[config.mk]
export PLATFORM = ihp-sg13g2
export DESIGN_NAME = ov7670_stream_gen
export DESIGN_NICKNAME = d
export VERILOG_FILES = /design/src/rtl/ov7670_stream_gen.sv
export SDC_FILE = /design/constraint.sdc
export NUM_CORES = 1
export LEC_CHECK = 0
export ABC_AREA = 1
export BUFFER_PORTS_ARGS = -buffer_cell sg13g2_buf_2
export CORE_MARGIN = 17
export CORE_UTILIZATION = 45
export CTS_BUF_LIST = sg13g2_buf_8
export CTS_CLUSTER_DIAMETER = 200
export DETAILED_ROUTE_END_ITERATION = 8
export PLACE_DENSITY = 0.64
export SLEW_MARGIN = 20
export SYNTH_ARGS = -nofsm -noshare
export SYNTH_HDL_FRONTEND = slang
export SYNTH_SLANG_ARGS = --single-unit
[constraint.sdc]
create_clock -name clk -period 2.3 [get_ports clk]
set_input_delay 0.46 -clock clk [delete_from_list [all_inputs] [get_ports clk]]
set_output_delay 0.46 -clock clk [all_outputs]
set_load 0.03 [all_outputs]
[src/rtl/ov7670_stream_gen.sv]
// ov7670_stream_gen: OV7670-style camera stream generator (v_sync/href/RGB565 bytes).
// One byte per clk. Optional build macro STREAM_GEN_BARS_EN swaps the x/y
// gradient pattern for 8 vertical colour bars; frame timing is unchanged.
// All outputs are registered: next values are computed from the next
// state/counters and loaded on the same edge as the state itself.
module ov7670_stream_gen #(
  parameter int unsigned H_ACTIVE    = 320,
  parameter int unsigned V_ACTIVE    = 240,
  parameter int unsigned H_BLANK     = 144,
  parameter int unsigned VSYNC_LINES = 3,
  parameter int unsigned V_BACK      = 17,
  parameter int unsigned V_FRONT     = 10
) (
  input  logic       clk,
  input  logic       reset,
  input  logic       en,
  output logic       v_sync,
  output logic       href,
  output logic [7:0] data,
  output logic       busy,
  output logic [7:0] frame_cnt
);

  localparam int unsigned L  = 2 * H_ACTIVE + H_BLANK;
  localparam int unsigned HW = $clog2(L);
  localparam int unsigned LW = $clog2(VSYNC_LINES + V_BACK + V_ACTIVE + V_FRONT + 1);

  localparam logic [2:0] IDLE   = 3'd0;
  localparam logic [2:0] VSYNC  = 3'd1;
  localparam logic [2:0] VBACK  = 3'd2;
  localparam logic [2:0] ACTIVE = 3'd3;
  localparam logic [2:0] VFRONT = 3'd4;

  logic [2:0]    state, state_n;
  logic [HW-1:0] h_cnt, h_n;
  logic [LW-1:0] line_cnt, line_n;
  logic [LW-1:0] last_line;
  logic          last_h;
  logic [7:0]    frame_n;
  logic          v_sync_n, href_n, busy_n;
  logic [7:0]    data_n;
  logic [8:0]    x;
  logic [15:0]   pix;

  // Next-state, byte counter, line counter and frame counter
  always_comb begin
    state_n   = state;
    h_n       = h_cnt;
    line_n    = line_cnt;
    frame_n   = frame_cnt;
    last_h    = (h_cnt == HW'(L - 1));
    last_line = '0;
    case (state)
      VSYNC:   last_line = LW'(VSYNC_LINES - 1);
      VBACK:   last_line = LW'(V_BACK - 1);
      ACTIVE:  last_line = LW'(V_ACTIVE - 1);
      VFRONT:  last_line = LW'(V_FRONT - 1);
      default: last_line = '0;
    endcase
    if (state == IDLE) begin
      h_n    = '0;
      line_n = '0;
      if (en) state_n = VSYNC;
    end else begin
      h_n = last_h ? '0 : h_cnt + HW'(1);
      if (last_h) begin
        if (line_cnt == last_line) begin
          line_n = '0;
          case (state)
            VSYNC:  state_n = VBACK;
            VBACK:  state_n = ACTIVE;
            ACTIVE: state_n = VFRONT;
            VFRONT: begin
              frame_n = frame_cnt + 8'd1;
              state_n = en ? VSYNC : IDLE;
            end
            default: state_n = IDLE;
          endcase
        end else begin
          line_n = line_cnt + LW'(1);
        end
      end
    end
  end

  // Pixel colour for the byte about to be emitted
`ifdef STREAM_GEN_BARS_EN
  logic [2:0] bar;
  always_comb begin
    x   = 9'(h_n >> 1);
    bar = 3'(x / 9'(H_ACTIVE / 8));
    pix = 16'h0000;
    case (bar)
      3'd0: pix = 16'hFFFF;
      3'd1: pix = 16'hFFE0;
      3'd2: pix = 16'h07FF;
      3'd3: pix = 16'h07E0;
      3'd4: pix = 16'hF81F;
      3'd5: pix = 16'hF800;
      3'd6: pix = 16'h001F;
      3'd7: pix = 16'h0000;
      default: pix = 16'h0000;
    endcase
  end
`else
  logic [7:0] y;
  always_comb begin
    x   = 9'(h_n >> 1);
    y   = 8'(line_n);
    pix = {x[8:4], y[7:2], x[4:0] ^ y[4:0]};
  end
`endif

  // Next output values derived from the next state and counters
  always_comb begin
    v_sync_n = (state_n == VSYNC);
    busy_n   = (state_n != IDLE);
    href_n   = (state_n == ACTIVE) && (h_n < HW'(2 * H_ACTIVE));
    data_n   = 8'h00;
    if (href_n) data_n = h_n[0] ? pix[7:0] : pix[15:8];
  end

  // State, counters and registered outputs with synchronous reset
  always_ff @(posedge clk) begin
    if (reset) begin
      state     <= IDLE;
      h_cnt     <= '0;
      line_cnt  <= '0;
      frame_cnt <= 8'h00;
      v_sync    <= 1'b0;
      href      <= 1'b0;
      data      <= 8'h00;
      busy      <= 1'b0;
    end else begin
      state     <= state_n;
      h_cnt     <= h_n;
      line_cnt  <= line_n;
      frame_cnt <= frame_n;
      v_sync    <= v_sync_n;
      href      <= href_n;
      data      <= data_n;
      busy      <= busy_n;
    end
  end

endmodule
[ihp-sg13g2_excerpts/config.mk]
# From ihp-sg13g2/config.mk (excerpt)
# The design's config.mk overrides what is set with ?=.
export DONT_USE_CELLS += \
sg13g2_lgcp_1 \
sg13g2_sighold \
sg13g2_slgcp_1 \
sg13g2_dfrbp_2
export CORE_MARGIN ?= 17.5
export PLACE_DENSITY ?= 0.65
export MIN_ROUTING_LAYER    ?= Metal2
export MAX_ROUTING_LAYER    ?= Metal5
[ihp-sg13g2_excerpts/tech.lef]
# From ihp-sg13g2/lef/sg13g2_tech.lef (excerpt)
LAYER Metal2
  TYPE ROUTING ;
  DIRECTION VERTICAL ;
  PITCH 0.48 ;
  WIDTH 0.20 ;
END Metal2
LAYER Metal3
  TYPE ROUTING ;
  DIRECTION HORIZONTAL ;
  PITCH 0.42 ;
  WIDTH 0.20 ;
END Metal3
LAYER Metal4
  TYPE ROUTING ;
  DIRECTION VERTICAL ;
  PITCH 0.48 ;
  WIDTH 0.20 ;
END Metal4
LAYER Metal5
  TYPE ROUTING ;
  DIRECTION HORIZONTAL ;
  PITCH 0.42 ;
  WIDTH 0.20 ;
END Metal5
# From ihp-sg13g2/lef/sg13g2_stdcell.lef (excerpt)
SITE CoreSite
  CLASS CORE ;
  SIZE 0.48 BY 3.78 ;
END CoreSite
[ihp-sg13g2_excerpts/setRC.tcl]
# From ihp-sg13g2/setRC.tcl (excerpt)
# kohm/um and pF/um, for estimates until the routed wires are extracted.
set_layer_rc -layer Metal2 -resistance 2.53519E-03 -capacitance 1.69121E-04
set_layer_rc -layer Metal3 -resistance 1.54329E-03 -capacitance 1.82832E-04
set_layer_rc -layer Metal4 -resistance 6.31424E-04 -capacitance 1.66454E-04
set_layer_rc -layer Metal5 -resistance 6.84051E-04 -capacitance 8.57431E-05
set_wire_rc -signal -resistance 2.07259E-03 -capacitance 1.73072E-04
set_wire_rc -clock -resistance 2.48603E-03 -capacitance 1.44812E-04
[ihp-sg13g2_excerpts/cells.lib]
/* Parts of the Liberty data used for synthesis and timing (excerpt, values as in the source). It
   holds, for a selection of cell families, the type with the most instances after synthesis of the
   first run. Some cells of the worst setup path after synthesis of the first run are included. Some
   of that path's arcs have their delay table, in full. The other tables are samples, cut to their
   first index points. Everything else is left out. */
/* ihp-sg13g2/lib/sg13g2_stdcell_typ_1p20V_25C.lib */
library (sg13g2_stdcell_typ_1p20V_25C) {
  delay_model : table_lookup;
  capacitive_load_unit (1,pf);
  leakage_power_unit : "1pW";
  time_unit : "1ns";
  voltage_unit : "1V";
  nom_temperature : 25;
  nom_voltage : 1.2;
  operating_conditions (sg13g2_stdcell_typ_1p20V_25C) {
    process : 1;
    temperature : 25;
    voltage : 1.2;
  }
  lu_table_template (TIMING_DELAY_7x7ds1) {
    variable_1 : input_net_transition;
    variable_2 : total_output_net_capacitance;
  }
  power_lut_template (passive_POWER_7x1ds1) {
    variable_1 : input_transition_time;
  }
  cell (sg13g2_a21oi_1) {
    area : 9.072;
    cell_leakage_power : 114.477;
    pin (Y) {
      direction : "output";
      function : "!((A1*A2)+B1)";
    }
    pin (A1) {
      direction : "input";
      capacitance : 0.00301392;
    }
    pin (A2) {
      direction : "input";
      capacitance : 0.00304949;
    }
    pin (B1) {
      direction : "input";
      capacitance : 0.00287829;
    }
  }
  cell (sg13g2_buf_8) {
    area : 23.5872;
    pin (X) {
      direction : "output";
      function : "A";
      timing () {
        related_pin : "A";
        timing_sense : positive_unate;
        timing_type : combinational;
        cell_rise (TIMING_DELAY_7x7ds1) {
          index_1 ("0.0186, 0.0966, 0.174, 0.3294, 0.6408, 1.263, 2.5074");
          index_2 ("0.001, 0.1872, 0.312, 0.5184, 0.864, 1.44, 2.4");
          values ( \
            "0.0558704, 0.128711, 0.172578, 0.244419, 0.365035, 0.565099, 0.898737", \
            "0.0936785, 0.167695, 0.211413, 0.283443, 0.403843, 0.604508, 0.938082", \
            "0.118276, 0.194256, 0.23788, 0.309986, 0.430223, 0.630608, 0.964049", \
            "0.153844, 0.234287, 0.277558, 0.348997, 0.468887, 0.668695, 1.00243", \
            "0.202884, 0.292883, 0.335451, 0.406911, 0.526009, 0.725633, 1.05896", \
            "0.269509, 0.377137, 0.419155, 0.489546, 0.608051, 0.806617, 1.13888", \
            "0.359444, 0.487487, 0.536873, 0.606497, 0.725066, 0.923544, 1.25452" \
          );
        }
      }
    }
    pin (A) {
      direction : "input";
      capacitance : 0.00856578;
    }
  }
  cell (sg13g2_dfrbpq_1) {
    area : 48.9888;
    cell_leakage_power : 510.516;
    pin (Q) {
      direction : "output";
      function : "IQ";
    }
    pin (CLK) {
      direction : "input";
      capacitance : 0.00276968;
      internal_power () {
        rise_power (passive_POWER_7x1ds1) {
          index_1 ("0.0186, 0.0966, 0.174");
          values ( \
            "0.0110468, 0.0106605, 0.0106869" \
          );
        }
      }
    }
    pin (D) {
      direction : "input";
      capacitance : 0.00141962;
    }
    pin (RESET_B) {
      direction : "input";
      capacitance : 0.00508666;
    }
    ff (IQ,IQN) {
      clear : "RESET_B'";
      clocked_on : "CLK";
      next_state : "D";
    }
  }
  cell (sg13g2_inv_1) {
    area : 5.4432;
    cell_leakage_power : 63.0032;
    pin (Y) {
      direction : "output";
      function : "!(A)";
    }
    pin (A) {
      direction : "input";
      capacitance : 0.00286745;
    }
  }
  cell (sg13g2_nand2_1) {
    area : 7.2576;
    cell_leakage_power : 81.2456;
    pin (Y) {
      direction : "output";
      function : "!(A*B)";
    }
    pin (A) {
      direction : "input";
      capacitance : 0.00288593;
    }
    pin (B) {
      direction : "input";
      capacitance : 0.00297812;
    }
  }
  cell (sg13g2_nor2_1) {
    area : 7.2576;
    cell_leakage_power : 82.9235;
    pin (Y) {
      direction : "output";
      function : "!(A+B)";
    }
    pin (A) {
      direction : "input";
      capacitance : 0.00304068;
    }
    pin (B) {
      direction : "input";
      capacitance : 0.00291906;
    }
  }
  cell (sg13g2_nor3_2) {
    area : 16.3296;
    pin (Y) {
      direction : "output";
      function : "!(A+B+C)";
      timing () {
        related_pin : "C";
        timing_sense : negative_unate;
        timing_type : combinational;
        cell_rise (TIMING_DELAY_7x7ds1) {
          index_1 ("0.0186, 0.0966, 0.174, 0.3294, 0.6408, 1.263, 2.5074");
          index_2 ("0.001, 0.0468, 0.078, 0.1296, 0.216, 0.36, 0.6");
          values ( \
            "0.0462979, 0.253526, 0.390759, 0.617562, 0.997037, 1.62928, 2.68308", \
            "0.0695274, 0.282839, 0.420789, 0.648393, 1.02916, 1.66096, 2.71514", \
            "0.0837911, 0.313448, 0.451341, 0.678827, 1.05892, 1.69223, 2.74592", \
            "0.103388, 0.372808, 0.514885, 0.74282, 1.1224, 1.75539, 2.80949", \
            "0.131708, 0.469908, 0.631673, 0.872589, 1.25616, 1.88833, 2.94145", \
            "0.171893, 0.606864, 0.806901, 1.08925, 1.50625, 2.1514, 3.20189", \
            "0.229713, 0.794729, 1.05377, 1.40776, 1.91268, 2.63493, 3.73142" \
          );
        }
      }
    }
    pin (A) {
      direction : "input";
      capacitance : 0.00575969;
    }
    pin (B) {
      direction : "input";
      capacitance : 0.0057518;
    }
    pin (C) {
      direction : "input";
      capacitance : 0.00557185;
    }
  }
}
======== Word-level counts from Yosys, hierarchy flattened ========
Index checks and enable logic that the tools add are counted.
operators by class
  add/subtract/negate cells ............... 3
  magnitude comparators ................... 1
  muxes and demuxes ....................... 13
  eq/ne operators ......................... 8
  reductions and logical operators ........ 6
  bitwise operators ....................... 3
operators with widths
  operator                 count
  $pmux W8 S4              1
  $mux W8                  3
  $mux W10                 2
  $mux W3                  4
  $pmux W3 S4              1
  $add A10 B1 Y10 const B  1
  $eq A10 B10 Y1 const B   1
  $lt A10 B10 Y1 const B   1
  $add A9 B1 Y9 const B    1
  $eq A3 B2 Y1 const B     3
  $eq A9 B8 Y1             1
  $mux W9                  1
  $add A8 B1 Y8 const B    1
  $eq A3 B1 Y1 const B     2
  $xor A5 B5 Y5            1
  $reduce_and A4 Y1        1
  $reduce_or A2 Y1         2
  $eq A3 B3 Y1 const B     1
  $logic_not A3 Y1         1
  $reduce_bool A3 Y1       1
  $not A1 Y1               2
  $logic_and A1 B1 Y1      1
  $mux W1                  1
storage, ports and cells
  input port bits ......................... 3
  output and inout bits ................... 19
  register bits after elaboration ......... 41

======== Longest topological paths before layout ========
Gate-level depths: netlist of the first run.
  word-level depth ........................ 10
  mapped depth ............................ 15
  mapped depth without buffers ............ 15

======== Least setup slack after synthesis of the first run ========
OpenSTA, ideal clock, no wires.
  path type ............................... reg2reg
  start ................................... reg h_cnt[0]
  end ..................................... reg data[3]
  clock period less this slack ............ 1.345 ns
  stages on the path, launching flop included .. 13
  setup slack ............................. 0.955 ns
  setup time .............................. 0.120 ns
  arrival time ............................ 1.225 ns
  path buffers ............................ 2
  required time ........................... 2.180 ns
  path through ............................ dfrbpq_1 -> buf_8 -> nand2_2 -> nor3_2 -> nand2_2 -> nor2_2 -> nand2_2 -> nand2_2 -> o21ai_1 -> nor2_1 -> nand3_1 -> buf_4 -> nor2_2
between the ends
  word-level cells in the longest chain between the ends .. 7
RTL lines
  element                                                   RTL line  text
  from (decl)                                               35        logic [HW-1:0] h_cnt, h_n;
  from (signal assigned)                                    136       h_cnt <= h_n;
  $add A10 B1 Y10 / $eq A10 B10 Y1 (equally long branches)  65, 51
  $mux W10 / $mux W3 (equally long branches)                65, 66
  $mux W10 / $mux W3 (equally long branches)                60        if (state == IDLE) begin
  $lt A10 B10 Y1 / $eq A3 B2 Y1 (equally long branches)     118       href_n = (state_n == ACTIVE) && (h_n < HW'(2 * H_ACTIVE));
  $logic_and A1 B1 Y1                                       118
  $not A1 Y1 (no source line)                               -
  $reduce_or A2 Y1 (no source line)                         -
  to (signal assigned)                                      141       data <= data_n;
  to (decl)                                                 19        output logic [7:0] data,
Parallel ways exist; a longest one is shown, timed or not.
A chain may end at the register's enable or synchronous reset.

======== Worst setup path in the final report of the first run ========
  start ................................... reg state[2]
  end ..................................... reg data[4]
between the ends
  word-level cells in the longest chain between the ends .. 10
RTL lines
  element                                     RTL line  text
  from (decl)                                 34        logic [2:0] state, state_n;
  from (signal assigned)                      135       state <= state_n;
  $eq A3 B3 Y1, or another cell as far along  53, 69
  $pmux W8 S4                                 53        case (state)
  $eq A9 B8 Y1                                67        if (line_cnt == last_line) begin
  $mux W3                                     67
  $mux W3                                     66        if (last_h) begin
  $mux W3                                     60
  $eq A3 B2 Y1                                118
  $logic_and A1 B1 Y1                         118
  $not A1 Y1 (no source line)                 -
  $reduce_or A2 Y1 (no source line)           -
Parallel ways exist; a longest one is shown, timed or not.

======== Cells and area after synthesis of the first run, for the excerpt's cell types ========
instances and area
  cell                           count  total area (um^2)
  nor2_1                         59     428.2
  nand2_1                        55     399.2
  dfrbpq_1                       41     2,008.5
  inv_1                          38     206.8
  a21oi_1                        11     99.8
  nor3_2                         4      65.3
  buf_8                          1      23.6
  types not in the excerpt (18)  88     885.4
  all cells                      297    4,116.9

======== Worst setup path after synthesis of the first run, arc by arc ========
OpenSTA, ideal clock, no wires.
launch
  path type ............................... reg2reg
  launch clock arrival .................... 0.0000 ns
arc by arc
  cell      arc     edges       slew at the input (ns)  load capacitance (pF)  arc delay (ns)  output arrival (ns)
  dfrbpq_1  CLK->Q  rise->rise  0.0000                  0.0087                 0.1698          0.1698
  buf_8     A->X    rise->rise  0.0467                  0.0300                 0.0809          0.2507
  nand2_2   A->Y    rise->fall  0.0296                  0.0161                 0.0649          0.3156
  nor3_2    C->Y    fall->rise  0.0635                  0.0178                 0.1370          0.4526
  nand2_2   B->Y    rise->fall  0.1503                  0.0166                 0.1093          0.5618
  nor2_2    A->Y    fall->rise  0.0739                  0.0184                 0.1118          0.6737
  nand2_2   B->Y    rise->fall  0.0960                  0.0229                 0.1110          0.7847
  nand2_2   A->Y    fall->rise  0.0874                  0.0090                 0.0520          0.8367
  o21ai_1   B1->Y   rise->fall  0.0427                  0.0084                 0.0703          0.9070
  nor2_1    A->Y    fall->rise  0.0691                  0.0031                 0.0700          0.9770
  nand3_1   C->Y    rise->fall  0.0508                  0.0036                 0.0834          1.0604
  buf_4     A->X    fall->fall  0.0604                  0.0470                 0.1147          1.1751
  nor2_2    A->Y    fall->rise  0.0508                  0.0014                 0.0503          1.2254
end of the path
  arrival time ............................ 1.2254 ns
  required time ........................... 2.1799 ns
  setup slack ............................. 0.9545 ns

==> results of run 1 <==
per-layer routing:
metal   part of all wire (%)  global-route usage (%)
Metal2                    53                   14.52
Metal3                    46                   9.394
Metal4                   1.3                       0
Metal5                     0                       0
registers in the layout (all words and copies together) (netlist names):
register and count:
busy 1, data 8, frame_cnt 8, h_cnt 10, href 1, line_cnt 9, state 3, v_sync 1
report_power, final:
group | switching [mW] | internal, mW | total [mW]
Sequential | 0.00176 | 0.972 | 0.974
Combinational | 0.0409 | 0.0124 | 0.0534
Clock | 0.187 | 0.296 | 0.483
cell families after synthesis:
kind of cell / count (synthesis) / share of synthesized area [%]
AND/OR/NAND/NOR: 188 / 38.34
other: 1 / 0.1763
AO/OA/AOI/OAI: 18 / 4.099
flip-flops: 41 / 48.79
XOR/XNOR: 6 / 2.115
buffers and inverters: 43 / 6.479
metrics by stage:
step           cell area, um^2  hold WS, ns
3_5_place_dp              4589       0.2967
4_1_cts                   4839       0.3044
2_1_floorplan             4407       0.2993
5_1_grt                   4839       0.3142
6_report                  4839       0.2994
3_3_place_gp              4589       0.2896
layout make-up:
cell class                      count  area share [%]
Clock buffer                        9           4.387
Timing Repair Buffer               27           4.837
Multi-Input combinational cell    212           37.91
Clock inverter                      7          0.7874
Tie cell                           41           6.149
Sequential cell                    41           41.51
Inverter                           39           4.424
cells in the mapped netlist, types with 2 or more instances:
library cell,number,area share [%]
nor2_1,59,10
nor2b_2,4,1.2
dfrbpq_1,41,49
nor2_2,6,1.6
xnor2_1,5,1.8
inv_1,38,5.0
nor3_1,16,3.5
nand3_1,21,4.6
nor2b_1,5,1.1
and2_1,6,1.3
nand2_2,8,2.1
nor3_2,4,1.6
o21ai_1,6,1.3
buf_1,2,0.35
nand2_1,55,9.7
a21oi_1,11,2.4
nand4_1,2,0.53
critical path, cell delays in order, from the launching register on:
cell	delay, ns
dfrbpq_1	0.25
inv_1	0.10
nor3_1	0.18
nand2_1	0.08
nand2_1	0.05
nand2_1	0.05
nand2_1	0.10
nand2_2	0.14
nand2_2	0.06
o21ai_1	0.09
nor2_1	0.16
nand3_1	0.18
buf_1	0.20
nor2_2	0.07
path summary, 6_finish.rpt:
path,start,to,depth (start not counted)
hold / removal,frame_cnt[7]$_SDFFE_PP0P_,frame_cnt[7]$_SDFFE_PP0P_,2
setup reg to reg,state[2]$_SDFF_PP0_,data[4]$_SDFF_PP0_,13
hold reg to reg,frame_cnt[7]$_SDFFE_PP0P_,frame_cnt[7]$_SDFFE_PP0P_,2
setup / recovery,state[2]$_SDFF_PP0_,data[4]$_SDFF_PP0_,13
==> run metrics, run 1 <==
num rows=24; unrepaired setup endpoints after global routing=false; sequential fraction of the synthesis area=48.79%; Metal3 WL post-DR=3087 um; Clk pin slew, worst setup/hold paths=0.03 ns; leakage=245.0 nW; Tap Cells=0; Area Growth Syn to Fin=17.54%; Max Freq=540.1 MHz; DR DRC count=0; Slew headroom=86.88%; Tot GR Track Use=5.819%; final net count=374; CTS Buf Count=9; diode count=0; Placed Cells=360; Tmin final=1.852 ns; # H-tree levels=3; CTS root buf=buf_8; Most used DFF post-synth=dfrbpq_1; Setup Skew=0.002175 ns; I/O Buffers=21; final core occ=56.12%; Hold Fails Final Rpt=0; Resized Gates After CTS=0; final worst slack=0.4485 ns; number of fill cells=539; Mean Syn Cell Area=13.86 um^2; area taken by multi-input logic gates=0.001834 mm^2; Syn. warnings=1; core box area=0.008622 mm^2; antenna violations before repair=0; Final Setup Violations=0; CP max FO=7; post-CTS setup buffers=0; initial drt markers=103; register bit total from synthesis=41; Post-Syn Area=0.004117 mm^2; Setup WS pre-CTS=0.4699 ns; CTS tree=done; final cell count without fillers=376; R2R Setup Slk=0.45 ns; clk buf depth=2; status=complete, no violations; CP Capture Type=flop; most frequent cells in the layout=nor2_1, nand2_1, inv_1, dfrbpq_1, tiehi; CTS sink cnt=41; DR WL/cell=17.97 um; layout cell share with drive strength beyond 1=14.36%; Die ar.=0.01681 mm^2; Fin Setup TNS=0 ns; Die Ht=129.7 um; WL Metal2=3581 um; required time of the worst setup path=2.34 ns; Slew @ Worst Pin=0.3289 ns; Post-Route WL=6756 um; max-fanout violation count=0; period utilization=80.50%; crit path launch type=flop; I/O pin count=22; max-slew violations=0; Seq. cell area=0.002009 mm^2; DR vias=1935; crit path DAT=1.90 ns; Via density=5.146; Max-cap violations=0; P per Cell Area=312.1 mW/mm^2; Routed Antenna Nets=0; Max VDD drop=5.823 mV; Worst Setup Path Type=reg2reg; Tot Pwr=1.510 mW; Distinct cells, synth=25; largest net degree at the start of global routing=9; 1st-pass router iterations=4; gp weighted congestion=0.4581; grt total ovfl=0; commonest non-fill, non-tap cell in the layout=nor2_1; Detail Placement HPWL=5466 um; Synth Instances=297; Hold Crit Class=reg2reg; first-pass GRT wire length=11010 um; vias in the first global route=1950; Post-CTS Hold Buffers=0; routed wl Metal4=87 um; worst skew pair latency=0.17 ns; Initial Util=47.75%; die width=129.7 um
No activity file was read; power rests on OpenSTA's default activity.
==> run 2, diff against run 1 <==
Settings changed: ABC_AREA 1 to 0, PLACE_DENSITY 0.64 to 0.65.
Clock period 2.3 ns to 1.9 ns, I/O delays scaled along.
==> run 2 against run 1 <==
Register-to-register slack got worse by 0.26 ns; cell area decreased by 0.82%; utilization decreased by 0.18 points; synthesized cell count decreased by 17%; worst hold slack improved by 0.028 ns; via count decreased by 7.4%.
==> run metrics, run 2 <==
status=complete, no violations; Post-Syn Area=0.004062 mm^2 (-1.3%); Max VDD drop=4.381 mV (-25%); Max Freq=585.1 MHz (+8.3%); Worst Hold Margin=0.3274 ns (+0.02809 ns); Via density=5.447 (+5.8%); Slowest-stage cell, CP=nand4_1; clk buf depth=2 (unchanged); Post-Route WL=6626 um (-1.9%); unrepaired setup endpoints after global routing=false; register bit total from synthesis=41 (unchanged); sequential fraction of the synthesis area=49.44% (+0.65 points); Yosys top cell by area=dfrbpq_1; I/O pin count=22 (unchanged); DR WL/cell=20.14 um (+12%); Die Ht=129.0 um (-0.49%); leakage=252.6 nW (+3.1%); Slew @ Worst Pin=0.3670 ns (+0.03806 ns); # H-tree levels=3 (unchanged); initial drt markers=107 (+3.9%); diode count=0 (unchanged); Detail Placement HPWL=5176 um (-5.3%); crit-path most repeated cell=nand4_1; Initial Util=47.36% (-0.39 points); final instance area=0.004799 mm^2 (-0.82%); Setup WS pre-CTS=0.2074 ns (-0.2625 ns); Largest register FFs=10 (unchanged); crit-path cells=and4_2, nand4_1, nor3_2, o21ai_1, mux2_1, nand4_1, buf_1, a21oi_1; final core occ=55.94% (-0.18 points); CTS tree=done; Top Registers=h_cnt: 10 flops, line_cnt: 9 flops; most frequent cells in the layout=nor2_1, dfrbpq_1, tiehi, inv_1, buf_2; largest family of logic cells by synthesized area=simple AND/OR/NAND/NOR gates; grt total ovfl=0 (unchanged); crit path DAT=1.76 ns (-0.14 ns); Tap Cells=0 (unchanged); Hold Crit Class=reg2reg; Post-CTS Hold Buffers=0 (unchanged); gp weighted congestion=0.4722 (+3.1%); die width=129.0 um (-0.49%); required time of the worst setup path=1.95 ns (-0.39 ns); post-synthesis mux area share=0.4466% (+0.45 points); DR DRC count=0 (unchanged); CTS root buf=buf_8; largest net degree at the start of global routing=9 (unchanged); xor/xnor share of the synthesized area=9.290% (+7.2 points); period utilization=89.95% (+9.4 points); worst skew pair latency=0.17 ns (about the same); worst stage delay on the critical path=0.30 ns (+0.05 ns); I/O Buffers=21 (unchanged); CP Capture Type=flop; Max-cap violations=0 (unchanged); DR vias=1792 (-7.4%); final worst slack=0.1910 ns (-0.2575 ns); Area Growth Syn to Fin=18.13%; core box area=0.008578 mm^2 (-0.51%); layout cell share with drive strength beyond 1=13.37% (-0.99 points); max-fanout violation count=0 (unchanged); 1st-pass router iterations=4 (unchanged); final net count=327 (-13%); Post-synth top cells=nor2_1, dfrbpq_1, xnor2_1; Mean Syn Cell Area=16.45 um^2 (+19%); Top delay family on crit path=simple AND/OR/NAND/NOR gates; CP max FO=6 (-1); crit path launch type=flop; Most flops, register=h_cnt; Placed Cells=313 (-13%); top cell type's share of synthesized area=49.44% (+0.65 points); max-slew violations=0 (unchanged); Placed Area=0.004549 mm^2 (-0.87%); Worst Setup Path Type=reg2reg; CTS Buf Count=9 (unchanged); most common cell in the netlist=nor2_1; simple-gate area share of the yosys netlist=29.75% (-8.6 points); P per Cell Area=380.3 mW/mm^2 (+22%); Compound-Gate Fraction of Synth Area=6.474% (+2.4 points); Routed Antenna Nets=0 (unchanged); Syn. warnings=1 (unchanged); Tmin final=1.709 ns (-0.1425 ns); Synth Instances=247 (-17%); Most used DFF post-synth=dfrbpq_1; Tot GR Track Use=6.012% (+0.19 points); CTS sink cnt=41 (unchanged); vias in the first global route=1820 (-6.7%); final cell count without fillers=329 (-13%); Synth area leaders=dfrbpq_1, nor2_1, xnor2_1, a21oi_1, nand2_1; num rows=24 (unchanged); Fin Setup TNS=0 ns (unchanged); Slew headroom=85.36% (-1.5 points); Final Setup Violations=0 (unchanged); Distinct cells, synth=35 (+40%); Hold Fails Final Rpt=0 (unchanged); R2R Setup Slk=0.19 ns (-0.26 ns); first-pass GRT wire length=10830 um (-1.6%); antenna violations before repair=0 (unchanged); Buffers & Inverters on Critical Path=1 (-1); Clk pin slew, worst setup/hold paths=0.03 ns (about the same); Die ar.=0.01664 mm^2 (-0.98%); Tot Pwr=1.825 mW (+21%); commonest non-fill, non-tap cell in the layout=nor2_1; Setup Skew=0.002451 ns (+0.0002752 ns); number of fill cells=492 (-8.7%)
[run 2: changes by cell type in the layout (fill, tap and decap cells not counted), moves of 4 or more]
cell / change
inv_1: -23
xor2_1: +4
nand3_1: -11
nor3_1: -11
xnor2_1: +16
nor4_2: +4
nand2_2: -8
nor4_1: +5
nor2_1: -14
nand4_1: +5
buf_1: +7
nor2_2: -5
nand2_1: -41
[run 2: cells by family after synthesis]
group,count (synthesis)
other,1
muxes,1
xor gates and xnor gates,26
and+or+nand+nor,128
DFF,41
AOI/OAI and AO/OA,26
buffers and inverters,24
[run 2: worst reg2reg max path, delay by kind of cell (launching register included)]
kind	cells	stage delay (ns)
mux	1	0.16
compound gates	2	0.19
flops	1	0.24
buf+inv	1	0.17
simple gates	4	0.83
[run 2: layer usage]
layer   track usage (%)  vias up  routed length [um]
Metal3            9.131       31                2808
Metal1                -      985                   -
Metal2            15.46      776                3609
Metal5                0        -                   0
Metal4           0.2298        0                 208
[run 2: area by class of cell]
type	instances	area, um^2	share of cell area (%)
sequential	41	2009	41.85
multi-input combinational	181	1867	38.90
tie	41	297.6	6.200
timing repair buffer	35	293.9	6.125
clock buffer	9	212.3	4.423
inverter	15	81.65	1.701
clock inverter	7	38.10	0.7940
[run 2: worst paths after layout]
kind                                     to                 startpoint  cells after the start
hold reg to reg   frame_cnt[7]$_SDFFE_PP0P_  frame_cnt[7]$_SDFFE_PP0P_                      2
setup reg to reg         data[1]$_SDFF_PP0_        h_cnt[1]$_SDFF_PP0_                      8
setup / recovery         data[1]$_SDFF_PP0_        h_cnt[1]$_SDFF_PP0_                      8
hold / removal    frame_cnt[7]$_SDFFE_PP0P_  frame_cnt[7]$_SDFFE_PP0P_                      2
[run 2: timing repair]
action                                  CTS  global route
gates resized for setup                   0             0
endpoints found under the setup margin    0             2
setup buffers                             0             0
[run 2: report_power, final]
part	total, mW	switching (mW)	internal [mW]
Sequential	1.18	0.00377	1.17
Combinational	0.0523	0.0377	0.0146
Clock	0.594	0.235	0.359
Total	1.83	0.277	1.55
==> run 3, diff against run 2 <==
Settings changed: CORE_ASPECT_RATIO set to 2.
==> run 3 against run 2 <==
Register-to-register slack got worse by 0.05 ns; non-clock buffer count rose by 4; clock-buffer cell count did not move; critical path type unchanged; critical endpoint is now data[4]$_SDFF_PP0_; largest cell class unchanged.
==> run metrics, run 3 (synthesized netlist as in run 2, its figures left out) <==
status=complete, no violations; die width=101.2 um (-22%); period utilization=92.45% (+2.5 points); CP max FO=8 (+2); Largest register FFs=10 (unchanged); worst stage delay on the critical path=0.21 ns (-0.09 ns); Placed Area=0.004576 mm^2 (+0.60%); Slew headroom=85.22% (-0.14 points); I/O pin count=22 (unchanged); Detail Placement HPWL=5965 um (+15%); num rows=35 (+46%); I/O Buffers=21 (unchanged); Area Growth Syn to Fin=18.80%; Die Ht=168.4 um (+31%); final instance area=0.004826 mm^2 (+0.57%); clock network fraction of total power=32.5% (about the same); worst skew pair latency=0.17 ns (about the same); core box area=0.008827 mm^2 (+2.9%); Final Setup Violations=0 (unchanged); Most flops, register=h_cnt; Max VDD drop=5.970 mV (+36%); Max-cap violations=0 (unchanged); 1st-pass router iterations=4 (unchanged); crit-path cells=buf_1, nor2_1, nand4_1, a221oi_1, o21ai_1, mux2_1, nand4_1, buf_1, nor4_2; Comb power frac=3.0% (about the same); Hold Fails Final Rpt=0 (unchanged); sw power=274.4 uW (-0.82%); Tap Cells=0 (unchanged); most frequent cells in the layout=nor2_1, dfrbpq_1, tiehi, inv_1; final net count=331 (+1.2%); final worst slack=0.1435 ns (-0.04745 ns); Worst Setup Path Type=reg2reg; Post-Route WL=7411 um (+12%); diode count=0 (unchanged); Initial Util=46.02% (-1.3 points); Int Power=1.548 mW (about the same); hold path depth=2 (unchanged); CTS root buf=buf_8; DR WL/cell=22.26 um (+11%); vias in the first global route=1768 (-2.9%); layout cell share with drive strength beyond 1=12.91% (-0.46 points); CTS tree=done; Setup WS pre-CTS=0.1574 ns (-0.04996 ns); clk buf depth=2 (unchanged); antenna violations before repair=0 (unchanged); Fin Setup TNS=0 ns (unchanged); crit path DAT=1.79 ns (+0.03 ns); Resized Gates After CTS=0 (unchanged); Placed Cells=317 (+1.3%); post-CTS setup buffers=0 (unchanged); Max Freq=569.3 MHz (-2.7%); commonest non-fill, non-tap cell in the layout=nor2_1; Tmin final=1.756 ns (+0.04745 ns); grt total ovfl=0 (unchanged); CP Capture Type=flop; CTS Buf Count=9 (unchanged); Slew @ Worst Pin=0.3705 ns (+0.003490 ns); Tot GR Track Use=6.617% (+0.61 points); max-slew violations=0 (unchanged); Slowest-stage cell, CP=dfrbpq_1; Setup Skew=0.001899 ns (-0.0005512 ns); required time of the worst setup path=1.93 ns (-0.02 ns); DR DRC count=0 (unchanged); crit path launch type=flop; Post-CTS Hold Buffers=0 (unchanged); Routed Antenna Nets=0 (unchanged); P per Cell Area=377.7 mW/mm^2 (-0.68%); Top Registers=h_cnt: 10 flops, line_cnt: 9 flops; worst reg-to-reg path cell count=9 (+1); largest net degree at the start of global routing=9 (unchanged); # H-tree levels=3 (unchanged); sw frac=15.05% (-0.11 points); CTS sink cnt=41 (unchanged); initial drt markers=145 (+36%); gp weighted congestion=0.4822 (+2.1%); first-pass GRT wire length=11890 um (+9.8%); Via density=5.631 (+3.4%); leakage=268.8 nW (+6.4%); Sequential Power Share=64.5% (about the same); max-fanout violation count=0 (unchanged); final cell count without fillers=333 (+1.2%); unrepaired setup endpoints after global routing=false; Hold Crit Class=reg2reg; DR vias=1875 (+4.6%); Die ar.=0.01704 mm^2 (+2.4%); Clk pin slew, worst setup/hold paths=0.03 ns (about the same)
[run 3: power groups by stage]
stage                     Sequential (mW)  Combinational (mW)  Clock, mW
after floorplan                      1.19              0.0356          0
after global placement               1.19              0.0538          0
after detailed placement             1.19              0.0532          0
after CTS                            1.18              0.0534      0.611
after global routing                 1.18              0.0623      0.645
final                                1.18              0.0545      0.592
[run 3: metrics by stage]
stage	util (%)	power, mW	hold slack [ns]
floorplan	-	1.225	0.3089
global placement	51.84	1.241	0.3147
detailed placement	51.84	1.240	0.3128
CTS	54.68	1.841	0.3239
global route	54.68	1.883	0.3448
finish	54.68	1.823	0.3222
[run 3: layout make-up]
class | instances | area, um^2
fill | 506 | 4001
sequential | 41 | 2009
clock inverter | 7 | 38.10
inverter | 15 | 81.65
clock buffer | 9 | 212.3
multi-input combinational | 181 | 1867
timing repair buffer | 39 | 321.1
tie | 41 | 297.6
[run 3: path summary, 6_finish.rpt]
path / start / end / slack, ns
min: frame_cnt[7]$_SDFFE_PP0P_ / frame_cnt[7]$_SDFFE_PP0P_ / 0.32
max reg2reg: state[0]$_SDFF_PP0_ / data[4]$_SDFF_PP0_ / 0.14
max: state[0]$_SDFF_PP0_ / data[4]$_SDFF_PP0_ / 0.14
min reg2reg: frame_cnt[7]$_SDFFE_PP0P_ / frame_cnt[7]$_SDFFE_PP0P_ / 0.32
[run 3: worst max-delay path, delay by kind of cell (launching register included)]
| family | cells | cell delay (ns) |
|---|---|---|
| buffers and inverters | 2 | 0.33 |
| flip-flops | 1 | 0.21 |
| multiplexers | 1 | 0.19 |
| AO/OA/AOI/OAI | 2 | 0.37 |
| AND/OR/NAND/NOR | 4 | 0.51 |
[run 3: layer usage]
| metal | track usage (%) | routed length [um] | up-vias |
|---|---|---|---|
| Metal5 | 0 | 0 | - |
| Metal4 | 0.2320 | 680 | 0 |
| Metal3 | 7.006 | 2396 | 85 |
| Metal2 | 21.49 | 4335 | 802 |
| Metal1 | - | - | 988 |
